$ cat src/rtl/mem_req_ctrl.sv
`default_nettype none
//============================================================================
// Module      : mem_req_ctrl
// Description : Burst request controller that turns read/write burst requests
//               into single-port memory accesses. Write bursts follow the
//               incoming write-data stream and stall on gaps. Read bursts
//               issue one read per cycle and return data one cycle later.
//               Optional build macro MEM_REQ_CTRL_WRAP_EN lets bursts wrap
//               past the top address. Without it, such requests are rejected
//               with a req_err pulse.
// Revision    : 1.0 - initial release
//============================================================================
module mem_req_ctrl #(
   parameter int DATA_WIDTH = 32,
   parameter int ADDR_WIDTH = 10,
   parameter int LEN_WIDTH  = 8
) (
   input  logic                  clk,
   input  logic                  rst,
   input  logic                  req_valid,
   output logic                  req_ready,
   input  logic                  req_wr,
   input  logic [ADDR_WIDTH-1:0] req_addr,
   input  logic [LEN_WIDTH-1:0]  req_len,
   input  logic                  wdata_valid,
   output logic                  wdata_ready,
   input  logic [DATA_WIDTH-1:0] wdata,
   output logic                  rdata_valid,
   output logic [DATA_WIDTH-1:0] rdata,
   output logic                  done,
   output logic                  req_err,
   output logic                  busy,
   output logic                  mem_en,
   output logic                  mem_wr_rd,
   output logic [ADDR_WIDTH-1:0] mem_addr,
   output logic [DATA_WIDTH-1:0] mem_wr_data,
   input  logic [DATA_WIDTH-1:0] mem_rd_data
);

   typedef enum logic [1:0] {
      S_IDLE  = 2'd0,
      S_WRITE = 2'd1,
      S_READ  = 2'd2,
      S_DRAIN = 2'd3
   } state_t;

   state_t                r_state, w_state_nxt;
   logic [ADDR_WIDTH-1:0] r_addr, w_addr_nxt;
   logic [LEN_WIDTH-1:0]  r_len, w_len_nxt;
   logic [LEN_WIDTH-1:0]  r_cnt, w_cnt_nxt;
   logic                  r_done, w_done_nxt;
   logic                  r_err, w_err_nxt;
   logic                  r_rvalid, w_rvalid_nxt;
   logic                  w_oob;

`ifdef MEM_REQ_CTRL_WRAP_EN
   // Bursts simply roll over the top of memory, so nothing is out of range.
   assign w_oob = 1'b0;
`else
   localparam int c_SUM_W = ADDR_WIDTH + LEN_WIDTH + 1;
   logic [c_SUM_W-1:0] w_end;

   // Last address of the burst; any bit above the address range means overrun.
   assign w_end = c_SUM_W'(req_addr) + c_SUM_W'(req_len);
   assign w_oob = |w_end[c_SUM_W-1:ADDR_WIDTH];
`endif

   assign req_ready   = (r_state == S_IDLE);
   assign busy        = (r_state != S_IDLE);
   assign rdata_valid = r_rvalid;
   assign rdata       = r_rvalid ? mem_rd_data : '0;
   assign req_err     = r_err;
   // Write completion is registered; read completion is the drain cycle itself.
   assign done        = r_done | (r_state == S_DRAIN);

   // State, burst context and status pulse registers.
   always_ff @(posedge clk or negedge rst) begin
      if (!rst) begin
         r_state  <= S_IDLE;
         r_addr   <= '0;
         r_len    <= '0;
         r_cnt    <= '0;
         r_done   <= 1'b0;
         r_err    <= 1'b0;
         r_rvalid <= 1'b0;
      end else begin
         r_state  <= w_state_nxt;
         r_addr   <= w_addr_nxt;
         r_len    <= w_len_nxt;
         r_cnt    <= w_cnt_nxt;
         r_done   <= w_done_nxt;
         r_err    <= w_err_nxt;
         r_rvalid <= w_rvalid_nxt;
      end
   end

   // Next-state, burst bookkeeping and memory-side outputs.
   always_comb begin
      w_state_nxt  = r_state;
      w_addr_nxt   = r_addr;
      w_len_nxt    = r_len;
      w_cnt_nxt    = r_cnt;
      w_done_nxt   = 1'b0;
      w_err_nxt    = 1'b0;
      w_rvalid_nxt = 1'b0;
      wdata_ready  = 1'b0;
      mem_en       = 1'b0;
      mem_wr_rd    = 1'b0;
      mem_addr     = '0;
      mem_wr_data  = '0;
      case (r_state)
         S_IDLE: begin
            if (req_valid) begin
               if (w_oob) begin
                  w_err_nxt = 1'b1;
               end else begin
                  w_addr_nxt  = req_addr;
                  w_len_nxt   = req_len;
                  w_cnt_nxt   = '0;
                  w_state_nxt = req_wr ? S_WRITE : S_READ;
               end
            end
         end
         S_WRITE: begin
            wdata_ready = 1'b1;
            mem_addr    = r_addr;
            mem_wr_data = wdata;
            if (wdata_valid) begin
               mem_en     = 1'b1;
               mem_wr_rd  = 1'b1;
               w_addr_nxt = r_addr + ADDR_WIDTH'(1);
               w_cnt_nxt  = r_cnt + LEN_WIDTH'(1);
               if (r_cnt == r_len) begin
                  w_state_nxt = S_IDLE;
                  w_done_nxt  = 1'b1;
               end
            end
         end
         S_READ: begin
            mem_en       = 1'b1;
            mem_addr     = r_addr;
            w_rvalid_nxt = 1'b1;
            w_addr_nxt   = r_addr + ADDR_WIDTH'(1);
            w_cnt_nxt    = r_cnt + LEN_WIDTH'(1);
            if (r_cnt == r_len) begin
               w_state_nxt = S_DRAIN;
            end
         end
         default: begin
            // S_DRAIN: last read data is on rdata this cycle.
            w_state_nxt = S_IDLE;
         end
      endcase
   end

endmodule
`default_nettype wire

$ cat config.mk
export PLATFORM = ihp-sg13g2
export DESIGN_NAME = mem_req_ctrl
export DESIGN_NICKNAME = d
export VERILOG_FILES = /design/src/rtl/mem_req_ctrl.sv
export SDC_FILE = /design/constraint.sdc
export NUM_CORES = 1
export LEC_CHECK = 0
export BUFFER_PORTS_ARGS = -buffer_cell sg13g2_buf_2
export CAP_MARGIN = 40
export CORE_UTILIZATION = 35
export DETAILED_ROUTE_END_ITERATION = 8
export PLACE_DENSITY = 0.69
export SYNTH_ARGS = -nofsm -noshare
export SYNTH_HDL_FRONTEND = slang
export SYNTH_SLANG_ARGS = --single-unit
$ cat constraint.sdc
create_clock -name clk -period 1.1 [get_ports clk]
set_input_delay 0.165 -clock clk [delete_from_list [all_inputs] [get_ports clk]]
set_output_delay 0.165 -clock clk [all_outputs]
set_load 0.005 [all_outputs]
After elaboration in Yosys (flattened, before gate mapping)
Cells that the tools add are included.
Storage, ports and cells
  register bits after elaboration: 31
  latch bits: 0
  bits in writable memories: 0
  memory bits (read-only): 0
  bits of input ports: 87
  output and inout port bits: 82
  memories kept: 0
Operators by class
  $add $sub $neg: 3
  multipliers: 0
  divide/modulo/power cells: 0
  magnitude comparators: 0
  equality and inequality tests: 9
  shifts and indexed selects: 0
  muxes and demuxes: 29
  bitwise operators: 2
  reduce and logical (&&, ||, !) cells: 8
Operators by type and width (number)
  two-way mux 32 bit: 2
  two-way mux 10 bit: 4
  case mux 10 bit (3 select lines): 1
  two-way mux 8 bit: 3
  case mux 8 bit (3 select lines): 1
  two-way mux 2 bit: 6
  adder 10 x 8 -> 11 bit: 1
  adder 10 x 1 -> 10 bit (second input constant): 1
  two-way mux 1 bit: 10
  != test 2 bit (second input constant): 5
  OR reduction 9 bit: 1
  adder 8 x 1 -> 8 bit (second input constant): 1
  equality test 8 bit: 1
  case mux 2 bit (3 select lines): 1
  AND reduction 5 bit: 1
  equality test 2 bit (second input constant): 2
  AND reduction 4 bit: 1
  AND reduction 3 bit: 1
  nonzero test 3 bit: 1
  equality test 2 x 1 -> 1 bit (second input constant): 1
  logical NOT 2 bit: 1
  case mux 1 bit (2 select lines): 1
  nonzero test 2 bit: 1
  OR reduction 2 bit: 1
  other kinds (2): 2

Depth between registers and ports, before layout
Gate-level depths: netlist of the first run.
  depth after elaboration: 5
  depth in mapped cells: 10
  depth with buffers taken out: 8

Worst setup path after synthesis of the first run
No wires, ideal clock.
  kind: input -> register
  from: in req_addr[1]
  to: reg r_len[2]
  library setup time: 0.122 ns
  arrival time: 1.049 ns
  data required time: 0.978 ns
  slack: -0.070 ns
  stages on the path: 9
  buffers on the path: 3
  path through: or2_1 > and3_1 > o21ai_1 > a21o_1 > buf_8 > and2_1 > buf_8 > buf_16 > mux2_1
Between the ends
  longest elaborated chain between the ends: 4
RTL lines
  start: declaration: line 23  | input logic [ADDR_WIDTH-1:0] req_addr,
  adder 10 x 8 -> 11 bit: line 64  | assign w_end = c_SUM_W'(req_addr) + c_SUM_W'(req_len);
  OR reduction 9 bit: line 65  | assign w_oob = |w_end[c_SUM_W-1:ADDR_WIDTH];
  NOT 1 bit (no source line)
  AND reduction 3 bit (no source line)
  end signal: assignment: line 89  | r_len <= w_len_nxt;
  end: declaration: line 49  | logic [LEN_WIDTH-1:0] r_len, w_len_nxt;
Every way passes these cells.
A chain may end at the register's enable or synchronous reset.

Worst setup path in the final report of the first run
  from: reg r_state[0]
  to: out mem_en
Between the ends
  longest elaborated chain between the ends: 2
RTL lines
  start: declaration: line 47  | state_t r_state, w_state_nxt;
  start signal: assignment: line 87  | r_state <= w_state_nxt;
  equality test 2 bit or equality test 2 x 1 -> 1 bit (tied branches): line 111  | case (r_state)
  case mux 1 bit (2 select lines) *: line 111
  end: declaration: line 33  | output logic mem_en,
Every way passes the cells marked *; elsewhere a longest branch is shown, timed or not.

==> results of run 1 <==
## worst paths after layout
| kind | end | slack [ns] |
|---|---|---|
| min in group asynchronous | r_addr[7]$_DFFE_PN0P_ | 0.21 |
| worst max-delay path | mem_en | -0.07 |
| worst min-delay path | r_state[0]$_DFFE_PN0P_ | 0.13 |
| worst min register to register | rdata_valid$_DFF_PN0_ | 0.29 |
| max in group asynchronous | r_state[1]$_DFFE_PN0P_ | 0.57 |
| worst max register to register | r_cnt[7]$_DFFE_PN0P_ | -0.07 |
## cell type report
| type | instances | area share [%] |
|---|---|---|
| repair buffers | 261 | 38.1 |
| multi-input cells | 235 | 36.3 |
| flip-flops and latches | 31 | 22.6 |
| clock buffers | 9 | 1.94 |
| inverters | 11 | 0.995 |
| clock inverters | 1 | 0.0806 |
## through the flow
step	TNS [ns]	hold slack (ns)	instance area, um^2	worst slack, ns	total power [W]
2_1_floorplan	-0.338	0.262	4200	-0.0674	0.00404
3_3_place_gp	-2.61	0.311	6060	-0.122	0.00522
3_5_place_dp	-3.64	0.318	6060	-0.167	0.00530
4_1_cts	-1.31	0.123	6500	-0.114	0.00641
5_1_grt	-6.82	0.116	6750	-0.153	0.00724
6_report	-2.41	0.128	6750	-0.0739	0.00681
## cell families after synthesis
family | count (synthesis) | synth area share (%)
simple gates | 155 | 33.4
xor+xnor | 15 | 5.18
flops | 31 | 36.1
buf+inv | 30 | 7.47
mux | 8 | 3.45
compound gates | 57 | 14.4
## cells in the final DEF (no fill, tap or decap), types with 5 or more instances in the layout
master / count
mux2_1: 8
nand4_1: 8
nand3_1: 9
nand2_1: 12
a21o_1: 14
o21ai_1: 15
and2_1: 77
a22oi_1: 11
buf_1: 61
buf_4: 9
buf_8: 14
buf_2: 183
inv_1: 10
xor2_1: 5
nor2_1: 10
xnor2_1: 10
nor3_1: 8
a21oi_1: 10
dfrbpq_1: 28
a21oi_2: 5
nor2_2: 6
## timing repair
| item | 4_1_cts | 5_1_grt |
|---|---|---|
| resized for setup | 24 | 34 |
| setup buffers | 18 | 12 |
| hold buffers | 0 | 0 |
| endpoints found under the hold margin | 0 | 0 |
| pin swaps | 27 | 17 |
| cloned | 0 | 0 |
| setup endpoints to repair | 42 | 71 |
## cells in the mapped netlist (4+ instances only)
master,count,area (um^2)
nor3_1,11,99.8
buf_8,4,94.3
nand2_1,15,109
a21o_1,14,178
nand4_1,8,87.1
nand3_1,9,81.6
and2_1,78,708
a21oi_1,14,127
inv_1,10,54.4
a22oi_1,11,119
mux2_1,8,145
dfrbpq_1,31,1520
o21ai_1,15,136
nor2b_1,4,36.3
xnor2_1,10,145
buf_1,13,94.3
xor2_1,5,72.6
nor2_1,13,94.3
## state kept, by name, summed over array words and instances (netlist names)
signal       count
r_addr          10
r_state          2
r_done           1
rdata_valid      1
req_err          1
r_cnt            8
r_len            8
## routing by layer
layer   routed length, um  global-route usage (%)  up-vias
Metal5                  6                       0        -
Metal3               6700                    14.6       71
Metal2               7120                    21.9     1268
Metal1                  -                       -     1534
Metal4                466                   0.196        2
## worst reg2reg max path, stage by stage, from the launching register on
cell	delay [ns]
dfrbpq_2	0.20
nor2b_2	0.11
buf_2	0.09
buf_2	0.07
nand2_2	0.05
inv_2	0.04
nor2_2	0.06
buf_1	0.10
buf_1	0.09
a21oi_1	0.11
a21oi_2	0.08
o21ai_1	0.05
## power groups by stage
stage	sequential (W)	combinational, W	clock, W
CTS	0.00241	0.00343	0.000579
finish	0.00242	0.00382	0.000570
floorplan	0.00236	0.00168	0
global placement	0.00241	0.00281	0
global route	0.00248	0.00413	0.000633
detailed placement	0.00242	0.00287	0
==> impl_metrics.env, run 1 <==
export IMPL_outcome="complete, but fails checks"
export IMPL_failed_checks="negative setup slack"
export IMPL_tightest_slew_ns=0.244
export IMPL_crit_cells=8
export IMPL_coreArea_mm2=0.0115
export IMPL_synth_flop_cell="dfrbpq_1"
export IMPL_via_per_inst=5.25
export IMPL_syn2layout_area_growth_pct=60.6
export IMPL_cap_violations=0
export IMPL_layoutNonFillerInstCount=548
export IMPL_final_antenna_net_count=0
export IMPL_hold_class="in2reg"
export IMPL_syn_avg_cell_area_um2=14.2
export IMPL_crit_required_ns=0.94
export IMPL_dieArea_mm2=0.0209
export IMPL_clock_fmax_mhz=852
export IMPL_drv_fanout=0
export IMPL_hold_start="req_wr"
export IMPL_numCtsBuffers=9
export IMPL_grt_overflow_total=0
export IMPL_vias=2875
export IMPL_powerDensity_mw_per_mm2=1010
export IMPL_clock_path_buffers=2
export IMPL_cp_common_cell="buf_2"
export IMPL_wire_per_inst_um=26.1
export IMPL_synthesis_nets=383
export IMPL_setup_viol=54
export IMPL_power_leakage_nw=349
export IMPL_maxSlewViolCount=0
export IMPL_hpwl_mm=11.7
export IMPL_path_class="reg2out"
export IMPL_seq_area_mm2=0.00152
export IMPL_fin_crit_ns=1.17
export IMPL_grt_setup_unrepaired="true"
export IMPL_yosysSeqAreaShare_pct=36.1
export IMPL_clock_latency_ns=0.22
export IMPL_cp_end_kind="primary output"
export IMPL_crit_chain="nor2b_2 -> buf_2 -> buf_2 -> nand2_2 -> inv_2 -> nor2_2 -> inv_4 -> buf_8"
export IMPL_antenna_found_initial=0
export IMPL_ys_seq_elements=31
export IMPL_grt_pass1_vias=2829
export IMPL_synth_cell_type_count=31
export IMPL_slowest_delay_ns=0.19
export IMPL_crit_family="buffers and inverters"
export IMPL_hold_depth=3
export IMPL_worst_path_buf_inv=5
export IMPL_r2r_start="r_state[0]$_DFFE_PN0P_"
export IMPL_drive_gt1_share_pct=42.9
export IMPL_timing_final_ws_setup_ns=-0.0739
export IMPL_netlist_area_mm2=0.00420
export IMPL_grt_start_max_net_pins=9
export IMPL_track_usage_pct=8.95
export IMPL_antenna_cells=0
export IMPL_internal_power_w=0.00469
export IMPL_dp_cells=513
export IMPL_pin_count=169
export IMPL_clock_skew_ns=0.00737
export IMPL_gp_congestion=0.650
export IMPL_fin_nets=636
export IMPL_synth_warnings=1
export IMPL_crit_slowest_cell="dfrbpq_2"
export IMPL_synthCells=296
export IMPL_switching_share_pct=31.1
export IMPL_nWellTaps=0
export IMPL_drc=0
export IMPL_cts_htree_levels=3
export IMPL_multi_input_comb_area_mm2=0.00245
export IMPL_period_share_pct=107
export IMPL_chipWidth_um=145
export IMPL_reg2regPathDepth=11
export IMPL_grt_pass1_wl_mm=20.8
export IMPL_postLayoutCoreUtil_pct=58.5
export IMPL_comb_power_share_pct=56.1
export IMPL_wl_mm=14.3
export IMPL_startpoint="r_state[0]$_DFFE_PN0P_"
export IMPL_clk_pin_slew_ns=0.04
export IMPL_seqPwrFrac_pct=35.5
export IMPL_fillers=648
export IMPL_ir_drop_mv=19.3
export IMPL_dr_pass1_iters=4
export IMPL_switching_power_w=0.00212
export IMPL_initial_utilization_pct=36.5
export IMPL_placementRows=28
export IMPL_max_slew_margin_pct=90.3
export IMPL_die_height_um=145
export IMPL_path_max_fanout=8
export IMPL_cts_sinks=31
export IMPL_tritoncts="done"
export IMPL_drt_iter0_markers=154
export IMPL_finalHoldViolations=0
export IMPL_worstSetupStartpointType="flop"
export IMPL_cts_root_buf="buf_4"
export IMPL_crit_arrival_ns=1.01
export IMPL_pwr_share_clk_pct=8.4
export IMPL_port_buffers=168
Power figures use the tool's default switching activity.
==> inputs of run 2 (changes only) <==
--- a/config.mk
+++ b/config.mk
@@ -5,11 +5,12 @@
 export SDC_FILE = /design/constraint.sdc
 export NUM_CORES = 1
 export LEC_CHECK = 0
+export ABC_AREA = 1
 export BUFFER_PORTS_ARGS = -buffer_cell sg13g2_buf_2
 export CAP_MARGIN = 40
 export CORE_UTILIZATION = 35
 export DETAILED_ROUTE_END_ITERATION = 8
-export PLACE_DENSITY = 0.69
+export PLACE_DENSITY = 0.67
 export SYNTH_ARGS = -nofsm -noshare
 export SYNTH_HDL_FRONTEND = slang
 export SYNTH_SLANG_ARGS = --single-unit
==> impl_metrics.env, run 2 <==
export IMPL_outcome="complete, but fails checks"
export IMPL_failed_checks="negative setup slack"
export IMPL_placementRows=29
export IMPL_max_slew_margin_pct=91.0
export IMPL_hold_depth=3
export IMPL_clk_pin_slew_ns=0.04
export IMPL_crit_required_ns=1.20
export IMPL_wl_mm=14.3
export IMPL_drc=0
export IMPL_cap_violations=0
export IMPL_largest_registers="r_addr x10, r_cnt x8, r_len x8"
export IMPL_tritoncts="done"
export IMPL_synth_top_area_cell="dfrbpq_1"
export IMPL_layout_commonest_cell="buf_2"
export IMPL_cts_sinks=31
export IMPL_clock_fmax_mhz=848
export IMPL_drv_fanout=0
export IMPL_crit_arrival_ns=1.28
export IMPL_synth_area_leaders="dfrbpq_1, nand2_1, inv_1"
export IMPL_crit_slowest_cell="dfrbpq_2"
export IMPL_grt_overflow_total=0
export IMPL_slowest_delay_ns=0.20
export IMPL_synthCells=391
export IMPL_finalHoldViolations=0
export IMPL_synth_flop_cell="dfrbpq_1"
export IMPL_die_height_um=149
export IMPL_cp_end_kind="flop"
export IMPL_dpl_cell_area_mm2=0.00639
export IMPL_synthesis_nets=478
export IMPL_grt_start_max_net_pins=9
export IMPL_timing_final_ws_setup_ns=-0.0786
export IMPL_cts_root_buf="buf_4"
export IMPL_dieArea_mm2=0.0222
export IMPL_largest_register_ffs=10
export IMPL_period_share_pct=107
export IMPL_maxSlewViolCount=0
export IMPL_final_antenna_net_count=0
export IMPL_metal3_length_mm=5.79
export IMPL_wire_per_inst_um=22.3
export IMPL_grt_pass1_vias=3024
export IMPL_path_class="reg2reg"
export IMPL_reg2regPathDepth=9
export IMPL_coreArea_mm2=0.0124
export IMPL_fin_crit_ns=1.18
export IMPL_numCtsBuffers=9
export IMPL_wl_metal4_um=192
export IMPL_powerDensity_mw_per_mm2=1020
export IMPL_layoutNonFillerInstCount=643
export IMPL_syn2layout_area_growth_pct=63.3
export IMPL_clock_path_buffers=2
export IMPL_post_synth_top_count_cell="nand2_1"
export IMPL_cts_htree_levels=3
export IMPL_dp_cells=608
export IMPL_via_per_inst=4.92
export IMPL_dr_pass1_iters=4
export IMPL_initial_utilization_pct=36.5
export IMPL_dr_max_layer_used="Metal4"
export IMPL_port_buffers=168
export IMPL_worstSetupStartpointType="flop"
export IMPL_tightest_slew_ns=0.227
export IMPL_drive_gt1_share_pct=49.0
export IMPL_fin_nets=731
export IMPL_yosysSeqAreaShare_pct=33.5
export IMPL_power_leakage_nw=369
export IMPL_ir_drop_mv=15.4
export IMPL_final_cell_mix="buf_2, nand2_1, inv_1"
export IMPL_synth_warnings=1
export IMPL_setup_viol=28
export IMPL_clock_skew_ns=0.00513
export IMPL_antenna_found_initial=0
export IMPL_path_max_fanout=4
export IMPL_syn_avg_cell_area_um2=11.6
export IMPL_cp_common_cell="buf_1"
export IMPL_synth_top_area_share_pct=33.5
export IMPL_hold_class="in2reg"
export IMPL_crit_chain="buf_1 -> buf_2 -> nor2_2 -> nand3_1 -> buf_1 -> buf_1 -> nand3_1 -> nand2_1 -> nand2_1"
export IMPL_wl_metal2_mm=8.36
export IMPL_synth_common_cells="nand2_1, inv_1, nor2b_1, dfrbpq_1, nand2_2"
export IMPL_synth_cell_type_count=26
export IMPL_nWellTaps=0
export IMPL_pin_count=169
export IMPL_postLayoutCoreUtil_pct=59.7
export IMPL_grt_setup_unrepaired="true"
export IMPL_vias=3166
export IMPL_power_w=0.00756
export IMPL_clock_latency_ns=0.22
export IMPL_ys_seq_elements=31
export IMPL_drt_iter0_markers=118
export IMPL_grt_pass1_wl_mm=20.4
export IMPL_gp_congestion=0.510
export IMPL_fin_setup_tns_ns=-0.604
export IMPL_track_usage_pct=8.17
export IMPL_regMostFlops="r_addr"
export IMPL_hpwl_mm=11.6
export IMPL_netlist_area_mm2=0.00454
export IMPL_stdcell_area_mm2=0.00741
export IMPL_chipWidth_um=149
export IMPL_antenna_cells=0
run 2: cell count changes in the layout (fill, tap and decap cells not counted), sizes merged, moves of 6 or more:
cell	previous run	this run
nand2	15	121
and2	78	2
inv	12	73
nor2b	5	38
a21o	14	0
nand4	8	19
nor2	16	25
a22oi	11	3
mux2	8	0
a21oi	15	8
xnor2	10	4
run 2: final timing paths:
path	from	endpoint	slack (ns)
worst max-delay path	r_state[1]$_DFFE_PN0P_	r_state[1]$_DFFE_PN0P_	-0.08
worst max register to register	r_state[1]$_DFFE_PN0P_	r_state[1]$_DFFE_PN0P_	-0.08
min in group asynchronous	rst	r_addr[5]$_DFFE_PN0P_	0.19
max in group asynchronous	rst	r_len[1]$_DFFE_PN0P_	0.60
worst min-delay path	req_valid	req_err$_DFF_PN0_	0.15
worst min register to register	r_addr[4]$_DFFE_PN0P_	r_addr[4]$_DFFE_PN0P_	0.30
run 2: where the power goes:
group	internal (W)	switching (W)
registers	0.00213	0.000213
clock network	0.000302	0.000283
logic	0.00251	0.00212
run 2: critical path: cells and delay by family (launching register included):
family,cells,cell delay [ns]
buffers and inverters,4,0.40
DFF,1,0.20
and+or+nand+nor,5,0.47
run 2: cell families after synthesis:
| kind of cell | share of synthesized area [%] |
|---|---|
| xor gates and xnor gates | 2.56 |
| buffers and inverters | 14.2 |
| DFF | 33.5 |
| AOI/OAI and AO/OA | 5.92 |
| and+or+nand+nor | 43.8 |
run 2: per-layer routing:
layer / GRT usage, % / up-vias
Metal1: - / 1716
Metal2: 21.8 / 1405
Metal3: 12.1 / 45
Metal4: 0 / 0
Metal5: 0 / -
run 2: metrics by stage:
stage | setup WS, ns | hold slack [ns]
5_1_grt | -0.128 | 0.139
3_5_place_dp | -0.107 | 0.284
6_report | -0.0786 | 0.151
3_3_place_gp | -0.0591 | 0.281
2_1_floorplan | 0.000640 | 0.262
4_1_cts | -0.0198 | 0.142
run 2: area by class of cell:
cell class                 instances  area [um^2]
timing repair buffer             262         2750
fill                             712         5010
multi-input combinational        268         2570
clock buffer                       9          131
sequential                        31         1530
inverter                          72          417
clock inverter                     1         5.44
run 2: timing repair:
| item | in CTS | in global routing |
|---|---|---|
| setup buffers | 12 | 16 |
| setup endpoints to repair | 51 | 71 |
| pin swaps | 6 | 38 |
| gates resized for setup | 36 | 89 |
| hold buffers | 0 | 0 |
==> inputs of run 3 (changes only) <==
--- a/config.mk
+++ b/config.mk
@@ -8,9 +8,11 @@
 export ABC_AREA = 1
 export BUFFER_PORTS_ARGS = -buffer_cell sg13g2_buf_2
 export CAP_MARGIN = 40
-export CORE_UTILIZATION = 35
+export CELL_PAD_IN_SITES_DETAIL_PLACEMENT = 2
+export CELL_PAD_IN_SITES_GLOBAL_PLACEMENT = 2
+export CORE_UTILIZATION = 24
 export DETAILED_ROUTE_END_ITERATION = 8
-export PLACE_DENSITY = 0.67
+export PLACE_DENSITY_LB_ADDON = 0.1
 export SYNTH_ARGS = -nofsm -noshare
 export SYNTH_HDL_FRONTEND = slang
 export SYNTH_SLANG_ARGS = --single-unit
==> constraint.sdc (replaced) <==
create_clock -name clk -period 1.35 [get_ports clk]
set_input_delay 0.2025 -clock clk [delete_from_list [all_inputs] [get_ports clk]]
set_output_delay 0.2025 -clock clk [all_outputs]
set_load 0.005 [all_outputs]
==> impl_metrics.env, run 3 (synthesized netlist as in run 2, its figures left out) <==
export IMPL_wl_mm=16.3
export IMPL_finalHoldViolations=0
export IMPL_coreArea_mm2=0.0181
export IMPL_setup_viol=0
export IMPL_fin_crit_ns=1.26
export IMPL_outcome="finished clean"
export IMPL_crit_required_ns=1.46
export IMPL_startpoint="r_cnt[1]$_DFFE_PN0P_"
export IMPL_timing_final_ws_setup_ns=0.0931
export IMPL_numCtsBuffers=9
export IMPL_grt_pass1_vias=3271
export IMPL_hold_class="in2reg"
export IMPL_period_share_pct=93.1
export IMPL_track_usage_pct=7.19
export IMPL_placementRows=35
export IMPL_tritoncts="done"
export IMPL_pin_count=169
export IMPL_hold_ws_ns=0.168
export IMPL_drive_gt1_share_pct=40.1
export IMPL_clock_fmax_mhz=796
export IMPL_grt_pass1_wl_mm=23.7
export IMPL_largest_register_ffs=10
export IMPL_cap_violations=0
export IMPL_cts_hold_fix_buffers=0
export IMPL_final_antenna_net_count=0
export IMPL_die_height_um=172
export IMPL_dp_cells=577
export IMPL_worstSetupStartpointType="flop"
export IMPL_initial_utilization_pct=25.1
export IMPL_dpl_cell_area_mm2=0.00611
export IMPL_clock_path_buffers=2
export IMPL_worst_r2r_endpoint="r_cnt[7]$_DFFE_PN0P_"
export IMPL_drc=0
export IMPL_port_buffers=168
export IMPL_nWellTaps=0
export IMPL_layoutNonFillerInstCount=591
export IMPL_hpwl_mm=14.2
export IMPL_via_per_inst=5.02
export IMPL_reg2regPathDepth=9
export IMPL_dr_pass1_iters=4
export IMPL_chipWidth_um=172
export IMPL_drt_iter0_markers=95
export IMPL_fin_nets=679
export IMPL_cp_end_kind="flop"
export IMPL_metal3_length_mm=6.92
export IMPL_vias=2969
export IMPL_dieArea_mm2=0.0297
export IMPL_r2r_start="r_cnt[1]$_DFFE_PN0P_"
export IMPL_wire_per_inst_um=27.6
export IMPL_antenna_cells=0
export IMPL_tightest_slew_ns=0.252
export IMPL_ir_drop_mv=17.3
export IMPL_power_leakage_nw=740
export IMPL_syn2layout_area_growth_pct=40.1
export IMPL_fillers=1376
export IMPL_endpoint="r_cnt[7]$_DFFE_PN0P_"
export IMPL_crit_arrival_ns=1.36
export IMPL_cts_root_buf="buf_4"
export IMPL_layout_commonest_cell="buf_2"
export IMPL_gp_congestion=0.473
export IMPL_grt_overflow_total=0
export IMPL_cts_sinks=31
export IMPL_drv_fanout=0
export IMPL_max_slew_margin_pct=90.0
export IMPL_path_max_fanout=4
export IMPL_maxSlewViolCount=0
export IMPL_final_cell_mix="buf_2, nand2_1, inv_1"
export IMPL_clock_latency_ns=0.23
export IMPL_multi_input_comb_area_mm2=0.00240
export IMPL_wl_metal4_um=44
export IMPL_fin_setup_tns_ns=0
export IMPL_cts_htree_levels=3
export IMPL_rrSetupSlack_ns=0.09
export IMPL_antenna_found_initial=0
export IMPL_stdcell_area_mm2=0.00635
export IMPL_largest_registers="r_addr x10, r_cnt x8, r_len x8"
export IMPL_grt_start_max_net_pins=9
export IMPL_path_class="reg2reg"
export IMPL_clock_skew_ns=0.00776
export IMPL_seq_area_mm2=0.00153
export IMPL_pre_cts_slack_ns=0.0117
export IMPL_powerDensity_mw_per_mm2=787
export IMPL_clk_pin_slew_ns=0.04
export IMPL_regMostFlops="r_addr"
export IMPL_wl_metal2_mm=9.38
export IMPL_hold_start="req_len[0]"
export IMPL_grt_setup_unrepaired="true"
==> run 3: cell types whose count changed in the layout (fill, tap and decap cells not counted), sizes merged <==
| cell | delta |
|---|---|
| buf | -52 |
==> run 3: layer usage <==
layer   global-route usage (%)  part of all wire, %  vias to the layer above
Metal1                       -                    -                     1610
Metal3                    10.6                   42                       15
Metal4                       0                 0.27                        0
Metal5                       0                    0                        -
Metal2                    19.0                   57                     1344
==> run 3: what timing repair did <==
| action | 4_1_cts | 5_1_grt |
|---|---|---|
| endpoints found under the hold margin | 0 | 0 |
| setup endpoints to repair | 17 | 36 |
| pin swaps | 1 | 3 |
| gates resized for setup | 7 | 14 |
| setup buffers | 1 | 4 |
==> run 3: report_power, final <==
group	internal, W	total [W]	switching [W]
registers	0.00173	0.00193	0.000196
clock network	0.000246	0.000481	0.000235
logic	0.00115	0.00259	0.00144
==> run 3: final cells by class <==
type | instances | share of cell area [%]
multi-input cells | 268 | 37.7
inverters | 72 | 6.31
repair buffers | 210 | 29.8
flip-flops and latches | 31 | 24.0
clock inverters | 1 | 0.0857
clock buffers | 9 | 2.06
==> run 3: worst max-delay path: stages (launching register included) <==
cell,delay [ns]
dfrbpq_1,0.24
nand2_2,0.10
nor2b_2,0.08
and2_1,0.12
nand2_1,0.11
nor2b_2,0.09
and2_1,0.14
or2_1,0.09
nand4_1,0.11
nand2_2,0.06
==> run 3: how the worst min path moves through the flow <==
stage	to	slack, ns	cells past startpoint
4_1_cts	r_len[0]$_DFFE_PN0P_	0.16	3
3_3_place_gp	r_addr[4]$_DFFE_PN0P_	0.28	2
3_5_place_dp	r_addr[3]$_DFFE_PN0P_	0.29	2
5_1_grt	r_len[0]$_DFFE_PN0P_	0.16	3
6_report	r_len[0]$_DFFE_PN0P_	0.17	3
2_1_floorplan	r_addr[3]$_DFFE_PN0P_	0.27	2
==> run 3: through the flow <==
step | total power, W | utilization (%)
after global routing | 0.00543 | 35.1
after floorplan | 0.00339 | -
after CTS | 0.00499 | 34.7
final | 0.00500 | 35.1
after detailed placement | 0.00445 | 33.8
after global placement | 0.00437 | 33.8
